--- src/rtl/bit_serial_adder.sv ---
`default_nettype none
// ============================================================================
//  Module   : bit_serial_adder
//  Purpose  : Adds two operands presented LSB-first, one bit pair per clock.
//             A carry flop links successive bits. Bits are framed into
//             WIDTH-bit words, and each result word is assembled in parallel
//             form and flagged with a one-cycle done pulse.
//  Ports    : clk        - rising-edge clock
//             rst        - asynchronous reset, active-high
//             in_a       - operand A bit (LSB first)
//             in_b       - operand B bit (LSB first)
//             en         - consume in_a/in_b this cycle; 0 holds all state
//             start      - current bit is bit 0 of a new word (carry-in = 0)
//             sum        - registered sum bit of the last consumed pair
//             carry_out  - registered carry of the last consumed pair
//             sum_word   - parallel result word, valid when word_done = 1
//             word_done  - one-cycle pulse on completion of a full word
//  Revision : 1.0 - initial release
// ============================================================================
module bit_serial_adder #(
  parameter int WIDTH = 8
) (
  input  logic             clk,
  input  logic             rst,
  input  logic             in_a,
  input  logic             in_b,
  input  logic             en,
  input  logic             start,
  output logic             sum,
  output logic             carry_out,
  output logic [WIDTH-1:0] sum_word,
  output logic             word_done
);

  // WIDTH >= 2, so the bit index always needs at least one bit.
  localparam int            CW     = $clog2(WIDTH);
  localparam logic [CW-1:0] c_zero = '0;
  localparam logic [CW-1:0] c_one  = CW'(1);
  localparam logic [CW-1:0] c_last = CW'(WIDTH - 1);

  logic [CW-1:0]    r_cnt;       // index of the next bit within the word
  logic             r_sum;
  logic             r_cout;
  logic [WIDTH-1:0] r_sum_word;
  logic             r_done;

  logic             w_cin;
  logic             w_sum;
  logic             w_cout;
  logic             w_last;

  // A new word starts either explicitly (start) or implicitly after the
  // previous word wrapped the index back to zero; either way the carry from
  // the previous bit must not leak into bit 0.
  assign w_cin  = (start || (r_cnt == c_zero)) ? 1'b0 : r_cout;
  assign w_sum  = in_a ^ in_b ^ w_cin;
  assign w_cout = (in_a & in_b) | (in_a & w_cin) | (in_b & w_cin);

  // start on the final index aborts that word, so it never completes it.
  assign w_last = ~start && (r_cnt == c_last);

  always_ff @(posedge clk or posedge rst) begin
    if (rst) begin
      r_cnt      <= c_zero;
      r_sum      <= 1'b0;
      r_cout     <= 1'b0;
      r_sum_word <= '0;
      r_done     <= 1'b0;
    end else begin
      r_done <= 1'b0;
      if (en) begin
        r_sum      <= w_sum;
        r_cout     <= w_cout;
        // LSB-first fill: after WIDTH shifts bit 0 has reached position 0.
        r_sum_word <= {w_sum, r_sum_word[WIDTH-1:1]};
        r_done     <= w_last;
        if (start) begin
          r_cnt <= c_one;
        end else if (r_cnt == c_last) begin
          r_cnt <= c_zero;
        end else begin
          r_cnt <= r_cnt + c_one;
        end
      end
    end
  end

  assign sum       = r_sum;
  assign carry_out = r_cout;
  assign sum_word  = r_sum_word;
  assign word_done = r_done;

endmodule
`default_nettype wire

--- config.mk ---
export PLATFORM = asap7
export DESIGN_NAME = bit_serial_adder
export DESIGN_NICKNAME = d
export VERILOG_FILES = /design/src/rtl/bit_serial_adder.sv
export SDC_FILE = /design/constraint.sdc
export NUM_CORES = 1
export LEC_CHECK = 0
export BUFFER_PORTS_ARGS = -buffer_cell BUFx2_ASAP7_75t_R
export CORE_AREA = 1 1 7.5 6.1
export CORNER = BC
export CTS_CLUSTER_SIZE = 12
export DETAILED_ROUTE_END_ITERATION = 8
export DIE_AREA = 0 0 8.5 7.1
export PLACE_DENSITY = 0.55
export SLEW_MARGIN = 25
export SYNTH_ARGS = -nofsm -noshare
export SYNTH_HDL_FRONTEND = slang
export SYNTH_SLANG_ARGS = --single-unit
--- constraint.sdc ---
# times in ps, capacitances in fF
create_clock -name clk -period 165 [get_ports clk]
set_clock_uncertainty 15 [all_clocks]
set_input_delay 8.25 -clock clk [delete_from_list [all_inputs] [get_ports clk]]
set_output_delay 8.25 -clock clk [all_outputs]
set_load 1 [all_outputs]
# Word-level counts from Yosys, hierarchy flattened
# Cells that the tools add are included.
totals:
  regBits: 14
  input_bits: 6
  output_inout_bits: 11
  wordCells: 22
op_classes:
  addsub: 1
  n_eq_ne: 1
  mux: 4
  bitwise: 8
  reduce_logical: 3
ops:
  columns: ["op", "count"]
  rows:
  - ["3-bit two-way mux", 2]
  - ["3-bit by 1-bit adder with 3-bit output (second input constant)", 1]
  - ["1-bit AND", 3]
  - ["3-bit equality test (second input constant)", 1]
  - ["3-bit zero test", 1]
  - ["1-bit two-way mux", 2]
  - ["1-bit OR", 2]
  - ["1-bit XOR", 2]
  - ["1-bit logical AND", 1]
  - ["1-bit logical OR", 1]
  - ["1-bit inverter", 1]

# Longest topological paths before layout
# Gate-level depths: netlist (run 1).
logic_depth:
  depth_word: 6
  ltp_mapped: 6
  ltp_nobuf: 6

# Worst setup path after synthesis (run 1)
# Ideal clock, no wire load.
synth_timing:
  kind: "register to register"
  start: "register r_cnt[1]"
  end: "register r_sum, in the netlist sum"
  setup_ps: 14.7
  arrival_ps: 156.2
  required_ps: 135.3
  setup_slack_ps: -20.9
  stages_incl_launch_ff: 7
  synth_period_minus_slack_ps: 185.9
  path_cell_list: "DFFASRHQNx1 > AND3x1 > OR3x1 > INVx1 > FAx1 > NAND2x1 > OA21x2"
synth_between:
  elab_chain_cells: 4
synth_rtl:
  columns: ["item", "line", "source"]
  rows:
  - ["start: declaration", "41", "logic [CW-1:0] r_cnt;"]
  - ["start signal: assignment", "64", "r_cnt <= c_zero;"]
  - ["start signal: assignment", "78", "r_cnt <= c_one;"]
  - ["start signal: assignment", "80", "r_cnt <= c_zero;"]
  - ["3-bit zero test", "55", "assign w_cin = (start || (r_cnt == c_zero)) ? 1'b0 : r_cout;"]
  - ["1-bit logical OR", "55", null]
  - ["1-bit two-way mux", "55", null]
  - ["1-bit XOR", "56", "assign w_sum = in_a ^ in_b ^ w_cin;"]
  - ["end signal: assignment", "72", "r_sum <= w_sum;"]
  - ["end: declaration", "42", "logic r_sum;"]
# No other way between the ends.
# A chain may end at the register's enable or synchronous reset.

# Final worst setup path (run 1)
# Ends and elaborated chain as after synthesis.

==> results of run 1 <==
## worst max-delay path: cells and delay by family (launching register included)
family / cells / cell delay (ps)
and+or+nand+nor: 3 / 47
DFF: 1 / 45
AOI/OAI and AO/OA: 1 / 16
adders and majority gates: 1 / 34
buffers and inverters: 1 / 9
## flip-flops by register name, indices dropped and copies added, names as in the netlist
name,cells
carry_out,1
sum_word,7
word_done,1
sum,1
r_cnt,3
## cells by family after synthesis
kind of cell,after synthesis,synth area share
simple gates,15,0.146
other cells,1,0.00481
fa+ha+maj,1,0.0224
buf+inv,19,0.122
flops,13,0.542
compound gates,14,0.163
## cell usage after synthesis, drive strengths merged
library cell  number  share of area
NAND2              9          0.087
BUF                3          0.045
AND3               1         0.0096
OR3                2          0.019
TIEHI              1         0.0048
OR4                1          0.011
FA                 1          0.022
DFFASRHQN         13           0.54
AOI21              2          0.026
OA211              2          0.026
OA21              10           0.11
INV               16          0.077
NOR2               2          0.019
## report_power, final
| group | switching, mW | internal (mW) | leakage [nW] |
|---|---|---|---|
| registers | 0.0161 | 0.141 | 1.58 |
| clock network | 0.0385 | 0.0322 | 0.174 |
| logic | 0.0596 | 0.0660 | 4.09 |
## per-layer routing
metal	global-route usage	vias to the layer above	part of all wire	routed length (um)
M7	0	-	0	0
M6	0	0	0	0
M5	0.0140	0	0.051	8
M4	0.0286	11	0.096	15
M3	0.0607	33	0.42	65
M2	0.0788	364	0.42	66
M1	-	256	-	-
## worst paths after layout
| path | start | cells past startpoint | endpoint |
|---|---|---|---|
| worst max-delay path | r_cnt[1] | 6 | sum |
| worst min-delay path | rst | 4 | sum_word[4] |
| worst max register to register | r_cnt[1] | 6 | sum |
| worst min register to register | sum_word[2] | 2 | sum_word[1] |
| max in group asynchronous | rst | 4 | sum_word[0] |
| min in group clk | in_a | 5 | sum |
## cells in the final DEF (no fill, tap or decap), drive strengths merged
| cell type | Yosys | routed |
|---|---|---|
| OR3 | 2 | 2 |
| INV | 16 | 16 |
| OA21 | 10 | 10 |
| NAND2 | 9 | 9 |
| FA | 1 | 1 |
| AOI21 | 2 | 2 |
| OA211 | 2 | 2 |
| OR4 | 1 | 1 |
| AND3 | 1 | 1 |
| NOR2 | 2 | 2 |
| TIEHI | 1 | 13 |
| DFFASRHQN | 13 | 13 |
| BUF | 3 | 32 |
## cell type report
class / instances / area, um2 / area share
inverters: 16 / 0.700 / 0.0553
clock buffers: 4 / 0.292 / 0.0230
well taps: 36 / 1.05 / 0.0829
multi-input cells: 30 / 3.02 / 0.238
tie cells: 13 / 0.569 / 0.0449
flip-flops and latches: 13 / 4.93 / 0.389
repair buffers: 28 / 2.10 / 0.166
## what timing repair did
item / in CTS / in global routing
pin swaps: 0 / 0
hold buffers: 8 / 0
setup endpoints to repair: 1 / 1
setup buffers: 0 / 0
hold endpoints to repair: 26 / 0
## stage by stage
step                      instance area (um2)  worst slack [ps]  utilization
after floorplan                          9.62             -20.9            -
after global placement                   11.8             -9.20        0.377
after detailed placement                 11.8             -10.8        0.377
after CTS                                12.7             -13.6        0.405
after global routing                     12.7             -18.4        0.405
final                                    12.7             -13.5        0.405
==> results.tsv, run 1 <==
metric	value	unit
core region area	31.2	um2
via count of the first global-routing pass	646	
Overflow after GRT	0	
Pleak	5.84	nW
wire length reported by the detailed router	156	um
largest driver fanout on the critical path	2	
Slew Limit Headroom	0.744	
final setup slack of the worst path	-13.5	ps
drt pass-1 iters	2	
mean area per synthesized cell	0.144	um2
H-tree depth	1	
Power Dens Cells	27900	nW/um2
ordered list of cells on the worst path	AND3x1, OR3x1, INVx1, FAx1, NAND2x1, OA21x2	
number of clock buffers inserted by TritonCTS	3	
fraction of the yosys area taken by sequential cells	0.542	
I/O pin count	17	
Max Clock Freq	5.60	GHz
final estimated routing congestion in global placement	0.463	
iteration-0 DRC count of the detailed router	1	
row count	18	
Post-Place Cells	128	
effective utilization at floorplan	0.291	
via total after detailed routing	664	
max capacitance violation total	0	
final worst-path cycle share	1.08	
kind of start point of the critical path	flip-flop	
number of setup violations in the final report	1	
sink count of the clock tree	13	
number of hold-slack violations in the final timing report	0	
area of the mapped netlist	9.10	um2
share of final-layout standard cells stronger than drive strength 1	0.423	
FF-to-FF setup slack	-14	ps
fin. max-slew vios	0	
worst min-delay path class	in2async	
count of port buffers added during placement	16	
post-layout total power	0.353	mW
sum of negative setup slack	-13.5	ps
critical path required time	168	ps
largest vdd supply drop	4.40	mV
buffer type at the clock tree root	BUFx2_ASAP7_75t_R	
Area Growth Syn to Fin	39.1	%
per-cell via count in the routed design	4.74	
run status	finished, violations left	
Fill cells	174	
Distinct cells, synth	14	
DRC violations left	0	
largest net degree at the start of global routing	19	
Reg clk slew, reported paths	18	ps
HPWL after detailed placement	117	um
clock tree from TritonCTS	built	
WL/cell	1.11	um
Die ar.	60.4	um2
clock latency on the worst-skew pair	30	ps
net total in the final layout	112	
Gate Count Post-Synth	63	
number of inserted diodes	0	
wire length of the first global-routing pass	269	um
Critical Path Slowest Stage Cell	DFFASRHQNx1_ASAP7_75t_R	
failing checks	negative setup slack	
Global Route Usage Sum	0.0364	
critical path type	reg2reg	
Critical Path AT	181	ps
Worst Max-Slew Pin Slew	81.9	ps
die outline width	8.50	um
Resized cells post-CTS	0	
setup repair after global routing missed its margin	true	
die boundary height	7.10	um
number of synthesis warnings	1	
time the final worst path needs with I/O delays and setup	179	ps
synthesized flop and latch total	13	
worst-case clock buffer depth	2	
antenna violation net count after detailed routing	0	
worst hold margin	2.58	ps
biggest cell delay along the critical path	45	ps
number of non-filler instances in the completed layout	140	
category of the worst setup path capture point	flip-flop	
Power figures use the tool's default switching activity.
==> run 2, diff against run 1 <==
- CORE_AREA: 1 1 7.5 6.1 -> 1 1 5.6 5.8
- DIE_AREA: 0 0 8.5 7.1 -> 0 0 6.6 6.8
- PLACE_DENSITY: 0.55 -> 0.74
==> run 2 against run 1 <==
The run still ends with negative setup slack unresolved; critical path depth stayed put; sequential share of layout area rose by 0.18 points; core utilization increased by 20 points; wire length decreased by 5.1%; sequential power about the same; die area down 26%.
==> results.tsv, run 2 (synthesis gave the netlist of run 1 again) <==
metric	value	unit	change
run status	finished, violations left		unchanged
failing checks	negative setup slack		unchanged
Power Dens Cells	28100	nW/um2	was 27,900 nW/um2
sum of negative setup slack	-13.9	ps	was -13.5 ps
count of port buffers added during placement	16		unchanged
biggest cell delay along the critical path	44	ps	was 45 ps
WL/cell	1.07	um	was 1.11 um
critical path type	reg2reg		unchanged
area of the multi-input gates	3.02	um2	unchanged
effective utilization at floorplan	0.437		was 0.291
Routed M2 length	46	um	was 66 um
HPWL after detailed placement	119	um	was 117 um
category of the worst setup path capture point	flip-flop		unchanged
iteration-0 DRC count of the detailed router	2		was 1
Critical Path AT	182	ps	was 181 ps
Pleak	5.84	nW	unchanged
worst min-delay path class	in2async		unchanged
proportion of power drawn by flip-flops and latches	0.442		was 0.444
setup repair after global routing missed its margin	true		unchanged
clock latency on the worst-skew pair	31	ps	was 30 ps
final estimated routing congestion in global placement	0.474		was 0.463
wire length of the first global-routing pass	262	um	was 269 um
sink count of the clock tree	13		unchanged
die boundary height	6.80	um	was 7.10 um
Area Growth Syn to Fin	38.5	%	was 39.1%
final setup slack of the worst path	-13.9	ps	was -13.5 ps
largest driver fanout on the critical path	2		unchanged
number of clock buffers inserted by TritonCTS	3		unchanged
commonest cells after routing, fill and taps aside	BUFx2_ASAP7_75t_R (28), INVx1_ASAP7_75t_R (16), DFFASRHQNx1_ASAP7_75t_R (13), TIEHIx1_ASAP7_75t_R (13), OA21x2_ASAP7_75t_R (10)		unchanged
worst-case clock buffer depth	2		unchanged
DRC violations left	0		unchanged
row count	17		was 18
antenna violation net count after detailed routing	0		unchanged
Slew Limit Headroom	0.760		was 0.744
max capacitance violation total	0		unchanged
most common cell after layout, fill and taps aside	BUFx2_ASAP7_75t_R		unchanged
wire length on M4	13	um	was 15 um
critical path required time	168	ps	about the same
time the final worst path needs with I/O delays and setup	179	ps	about the same
via count of the first global-routing pass	654		was 646
Post-CTS Setup Repair Bufs	0		unchanged
share of total power consumed by net switching	0.325		was 0.324
Fill cells	114		was 174
CP bufs+invs	1		unchanged
via total after detailed routing	638		was 664
Die ar.	44.9	um2	was 60.4 um2
cell internal power dissipation	0.239	mW	about the same
clock tree from TritonCTS	built		unchanged
DR WL M3	76	um	was 65 um
Reg clk slew, reported paths	18	ps	about the same
proportion of power drawn by combinational gates	0.359		was 0.356
Critical Path Slowest Stage Cell	DFFASRHQNx1_ASAP7_75t_R		unchanged
I/O pin count	17		unchanged
number of setup violations in the final report	1		unchanged
Worst Max-Slew Pin Slew	76.7	ps	was 81.9 ps
number of hold-slack violations in the final timing report	0		unchanged
H-tree depth	1		unchanged
net total in the final layout	112		unchanged
per-cell via count in the routed design	4.62		was 4.74
post-placement worst setup slack	-12.0	ps	was -10.8 ps
Switching Power	0.115	mW	was 0.114 mW
largest vdd supply drop	7.29	mV	was 4.40 mV
buffer type at the clock tree root	BUFx2_ASAP7_75t_R		unchanged
die outline width	6.60	um	was 8.50 um
Global Route Usage Sum	0.0504		was 0.0364
wire length reported by the detailed router	148	um	was 156 um
kind of start point of the critical path	flip-flop		unchanged
share of final-layout standard cells stronger than drive strength 1	0.423		unchanged
core region area	20.8	um2	was 31.2 um2
kind of cell adding the most delay to the critical path	simple AND/OR/NAND/NOR gates		unchanged
number of inserted diodes	0		unchanged
max FFs per register	7		unchanged
clock network fraction of total power	0.199		was 0.200
fin. max-slew vios	0		unchanged
drt pass-1 iters	2		unchanged
FF+latch area	4.93	um2	unchanged
Max Clock Freq	5.59	GHz	was 5.60 GHz
ordered list of cells on the worst path	AND3x1, OR3x1, INVx1, FAx1, NAND2x1, OA21x2		unchanged
largest net degree at the start of global routing	14		was 19
Overflow after GRT	0		unchanged
final worst-path cycle share	1.08		about the same
==> run 2: cell counts in the layout (fill, tap and decap cells not counted) <==
No cell type changed its count.
==> run 2: through the flow <==
step                      instances  utilization  total power [mW]  area (um2)  hold WS, ps
after floorplan                  75            -             0.240        9.62        -4.20
after global routing            138        0.605             0.367        12.6        0.811
after global placement          126        0.563             0.279        11.7         11.5
final                           138        0.605             0.354        12.6        0.297
after detailed placement        126        0.563             0.282        11.7         11.5
after CTS                       138        0.605             0.355        12.6        0.216
==> run 2: worst paths after layout <==
check / cells after the start / slack [ps] / end / from
worst max-delay path: 6 / -14 / sum / r_cnt[1]
worst max register to register: 6 / -14 / sum / r_cnt[1]
worst min-delay path: 4 / 0.3 / sum_word[5] / rst
min in group clk: 4 / 2 / sum_word[2] / en
max in group asynchronous: 4 / 119 / r_cnt[0] / rst
worst min register to register: 2 / 32 / sum_word[5] / sum_word[6]
==> run 2: timing repair <==
item                                    4_1_cts  5_1_grt
cloned                                        0        0
resized for setup                             0        0
hold buffers                                  8        0
endpoints found under the setup margin        1        1
hold endpoints to repair                     22        0
==> run 2: layout make-up <==
cell class / count / area share
multi-input combinational: 30 / 0.240
timing repair buffer: 28 / 0.167
clock buffer: 4 / 0.0231
inverter: 16 / 0.0556
sequential: 13 / 0.391
tie: 13 / 0.0451
tap: 34 / 0.0787
==> run 2: worst reg2reg max path, delay by kind of cell, from the launching register on <==
family,cells,stage delay (ps)
buffers and inverters,1,9
adders and majority gates,1,35
and+or+nand+nor,3,48
AOI/OAI and AO/OA,1,16
DFF,1,44
==> run 2: power by group through the flow <==
stage                     Clock, mW  Combinational, mW  Sequential, mW
after CTS                    0.0719              0.127           0.156
after floorplan                   0             0.0736           0.167
after global routing         0.0760              0.133           0.157
after detailed placement          0              0.123           0.159
after global placement            0              0.121           0.159
final                        0.0704              0.127           0.156
==> run 2: layer usage <==
layer / vias to the layer above / track usage / share of wire
M7: - / 0 / 0
M6: 0 / 0 / 0
M5: 0 / 0.0432 / 0.081
M4: 15 / 0.0210 / 0.088
M3: 36 / 0.101 / 0.51
M2: 331 / 0.0846 / 0.31
M1: 256 / - / -
==> run 3, diff against run 2 <==
- ABC_AREA: unset -> 1
- CORE_AREA: 1 1 5.6 5.8 -> 1 1 5.7 5.9
- DIE_AREA: 0 0 6.6 6.8 -> 0 0 6.7 6.9
- PLACE_DENSITY: 0.74 -> 0.75
==> run 3 against run 2 <==
Non-clock buffer count increased by 2; register-to-register slack improved by 7 ps; synthesized area increased by 6.9%; critical endpoint unchanged; core utilization increased by 1.4 points; highest routed layer unchanged; the flow still finishes with violations (negative setup slack); die area increased by 3.0%; sequential share of layout area decreased by 1.8 points; synthesized cell count increased by 4.8%.
==> results.tsv, run 3 <==
metric	value	unit	change
H-tree depth	1		unchanged
number of hold-slack violations in the final timing report	0		unchanged
final setup slack of the worst path	-7.08	ps	was -13.9 ps
number of inserted diodes	0		unchanged
worst-case clock buffer depth	2		unchanged
sum of negative setup slack	-7.08	ps	was -13.9 ps
portion of synthesized cell area occupied by the leading cell type	0.507		was 0.542
synthesized flop and latch total	13		unchanged
WL/cell	1.06	um	was 1.07 um
net total in the final layout	117		was 112
fin. max-slew vios	0		unchanged
share of final-layout standard cells stronger than drive strength 1	0.394		was 0.423
worst min-delay path class	in2async		unchanged
Distinct cells, synth	18		was 14
Gate Count Post-Synth	66		was 63
count of port buffers added during placement	16		unchanged
Global Route Usage Sum	0.0449		was 0.0504
via count of the first global-routing pass	669		was 654
Reg clk slew, reported paths	18	ps	about the same
number of clock buffers inserted by TritonCTS	3		unchanged
endpoint of the most critical register-to-register path	sum		unchanged
largest driver fanout on the critical path	2		unchanged
number of synthesis warnings	1		unchanged
final standard cell area without fillers	13.2	um2	was 12.6 um2
kind of start point of the critical path	flip-flop		unchanged
commonest cells after routing, fill and taps aside	BUFx2_ASAP7_75t_R (29), INVx1_ASAP7_75t_R (14), DFFASRHQNx1_ASAP7_75t_R (13), TIEHIx1_ASAP7_75t_R (13), NOR2x1_ASAP7_75t_R (10)		was BUFx2_ASAP7_75t_R (28), INVx1_ASAP7_75t_R (16), DFFASRHQNx1_ASAP7_75t_R (13), TIEHIx1_ASAP7_75t_R (13), OA21x2_ASAP7_75t_R (10)
Overflow after GRT	0		unchanged
mean area per synthesized cell	0.147	um2	was 0.144 um2
Post-CTS Setup Repair Bufs	0		unchanged
category of the worst setup path capture point	flip-flop		unchanged
worst setup path startpoint	r_cnt[1]		unchanged
ys async rst share	1.00		unchanged
Post-Place Cells	130		was 126
Die ar.	46.2	um2	was 44.9 um2
run status	finished, violations left		unchanged
die boundary height	6.90	um	was 6.80 um
max capacitance violation total	0		unchanged
iteration-0 DRC count of the detailed router	18		was 2
Resized cells post-CTS	0		unchanged
antenna violation net count after detailed routing	0		unchanged
number of non-filler instances in the completed layout	143		was 138
Worst Max-Slew Pin Slew	77.7	ps	was 76.7 ps
clock latency on the worst-skew pair	31	ps	about the same
most common cell after layout, fill and taps aside	BUFx2_ASAP7_75t_R		unchanged
Power Dens Cells	25200	nW/um2	was 28,100 nW/um2
Area Growth Syn to Fin	35.7	%	was 38.5%
Slew Limit Headroom	0.757		was 0.760
time the final worst path needs with I/O delays and setup	172	ps	was 179 ps
post-placement worst setup slack	-3.67	ps	was -12.0 ps
critical path type	reg2reg		unchanged
row count	17		unchanged
ranking of synthesized cells by area	DFFASRHQNx1_ASAP7_75t_R (51%), NOR2x1_ASAP7_75t_R (9.0%), AO21x1_ASAP7_75t_R (7.2%)		was DFFASRHQNx1_ASAP7_75t_R (54%), OA21x2_ASAP7_75t_R (11%), NAND2x1_ASAP7_75t_R (8.7%)
Pleak	5.77	nW	was 5.84 nW
I/O pin count	17		unchanged
drt pass-1 iters	3		was 2
die outline width	6.70	um	was 6.60 um
largest net degree at the start of global routing	15		was 14
worst hold margin	1.59	ps	was 0.297 ps
Critical Path AT	175	ps	was 182 ps
critical path required time	168	ps	about the same
final estimated routing congestion in global placement	0.504		was 0.474
wire length of the first global-routing pass	259	um	was 262 um
effective utilization at floorplan	0.456		was 0.437
per-cell via count in the routed design	4.58		was 4.62
HPWL after detailed placement	115	um	was 119 um
clock tree from TritonCTS	built		unchanged
buffer type at the clock tree root	BUFx2_ASAP7_75t_R		unchanged
max FFs per register	7		unchanged
via total after detailed routing	655		was 638
DRC violations left	0		unchanged
area of the mapped netlist	9.73	um2	was 9.10 um2
Critical path destination	sum		unchanged
startpoint of the most critical register-to-register path	r_cnt[1]		unchanged
core region area	21.3	um2	was 20.8 um2
Max Clock Freq	5.81	GHz	was 5.59 GHz
final worst-path cycle share	1.04		was 1.08
setup repair after global routing missed its margin	true		unchanged
primary flip-flop cell chosen by synthesis mapping	DFFASRHQNx1_ASAP7_75t_R		unchanged
largest vdd supply drop	6.03	mV	was 7.29 mV
most common cell in the synthesized netlist	INVx1_ASAP7_75t_R		unchanged
sink count of the clock tree	13		unchanged
number of setup violations in the final report	1		unchanged
failing checks	negative setup slack		unchanged
Reg2Reg Depth	6		unchanged
Cell Area, Placed	12.2	um2	was 11.7 um2
commonest cells in the netlist	INVx1_ASAP7_75t_R (14), DFFASRHQNx1_ASAP7_75t_R (13), NOR2x1_ASAP7_75t_R (10)		was INVx1_ASAP7_75t_R (16), DFFASRHQNx1_ASAP7_75t_R (13), OA21x2_ASAP7_75t_R (10)
cell taking the most area after synthesis	DFFASRHQNx1_ASAP7_75t_R		unchanged
FF-to-FF setup slack	-7	ps	was -14 ps
wire length reported by the detailed router	151	um	was 148 um
fraction of the yosys area taken by sequential cells	0.507		was 0.542
-- run 3: what timing repair did --
| item | CTS | global route |
|---|---|---|
| hold endpoints to repair | 19 | 0 |
| setup endpoints to repair | 1 | 1 |
| hold buffers | 9 | 0 |
-- run 3: cells by family after synthesis --
family                     after synthesis  synth area share
DFF                                     13             0.507
buffers and inverters                   18             0.139
and+or+nand+nor                         19             0.187
adders and majority gates                1            0.0210
other                                    1           0.00450
AOI/OAI and AO/OA                       14             0.141
-- run 3: metrics by stage --
| step | util | power [mW] |
|---|---|---|
| 2_1_floorplan | - | 0.223 |
| 3_3_place_gp | 0.575 | 0.256 |
| 3_5_place_dp | 0.575 | 0.258 |
| 4_1_cts | 0.619 | 0.334 |
| 5_1_grt | 0.619 | 0.344 |
| 6_report | 0.619 | 0.333 |
-- run 3: routing by layer --
metal | GRT usage | routed length [um] | vias to the layer above
M2 | 0.0873 | 54 | 350
M3 | 0.0863 | 75 | 30
M1 | - | - | 264
M5 | 0.0334 | 10 | 0
M7 | 0 | 0 | -
M6 | 0 | 0 | 0
M4 | 0.0142 | 11 | 11
-- run 3: final cells by class --
type / count / area [um2]
Clock buffer: 4 / 0.292
Fill cell: 121 / 8.12
Inverter: 15 / 0.758
Multi-Input combinational cell: 34 / 3.40
Sequential cell: 13 / 4.93
Tap cell: 34 / 0.991
Tie cell: 13 / 0.569
Timing Repair Buffer: 30 / 2.26
-- run 3: where the power goes --
| part | leakage [nW] | internal, mW | switching [mW] |
|---|---|---|---|
| logic | 4.17 | 0.0621 | 0.0633 |
| clock network | 0.174 | 0.0322 | 0.0392 |
| registers | 1.43 | 0.122 | 0.0141 |
| total | 5.77 | 0.216 | 0.117 |
-- run 3: how the worst min path moves through the flow --
stage,start,end,slack [ps],depth (start not counted)
floorplan,rst,carry_out,-4,1
global placement,rst,sum_word[2],12,2
detailed placement,rst,sum_word[2],12,2
CTS,rst,sum_word[2],1,4
global route,rst,sum_word[2],3,4
finish,rst,sum_word[1],2,4
-- run 3: critical path, stage by stage, from the launching register on --
cell                     delay (ps)
DFFASRHQNx1_ASAP7_75t_R          45
AND2x2_ASAP7_75t_R               19
AO21x1_ASAP7_75t_R               14
INVx1_ASAP7_75t_R                 9
FAx1_ASAP7_75t_R                 34
NOR2x1_ASAP7_75t_R               11
AO21x1_ASAP7_75t_R               12
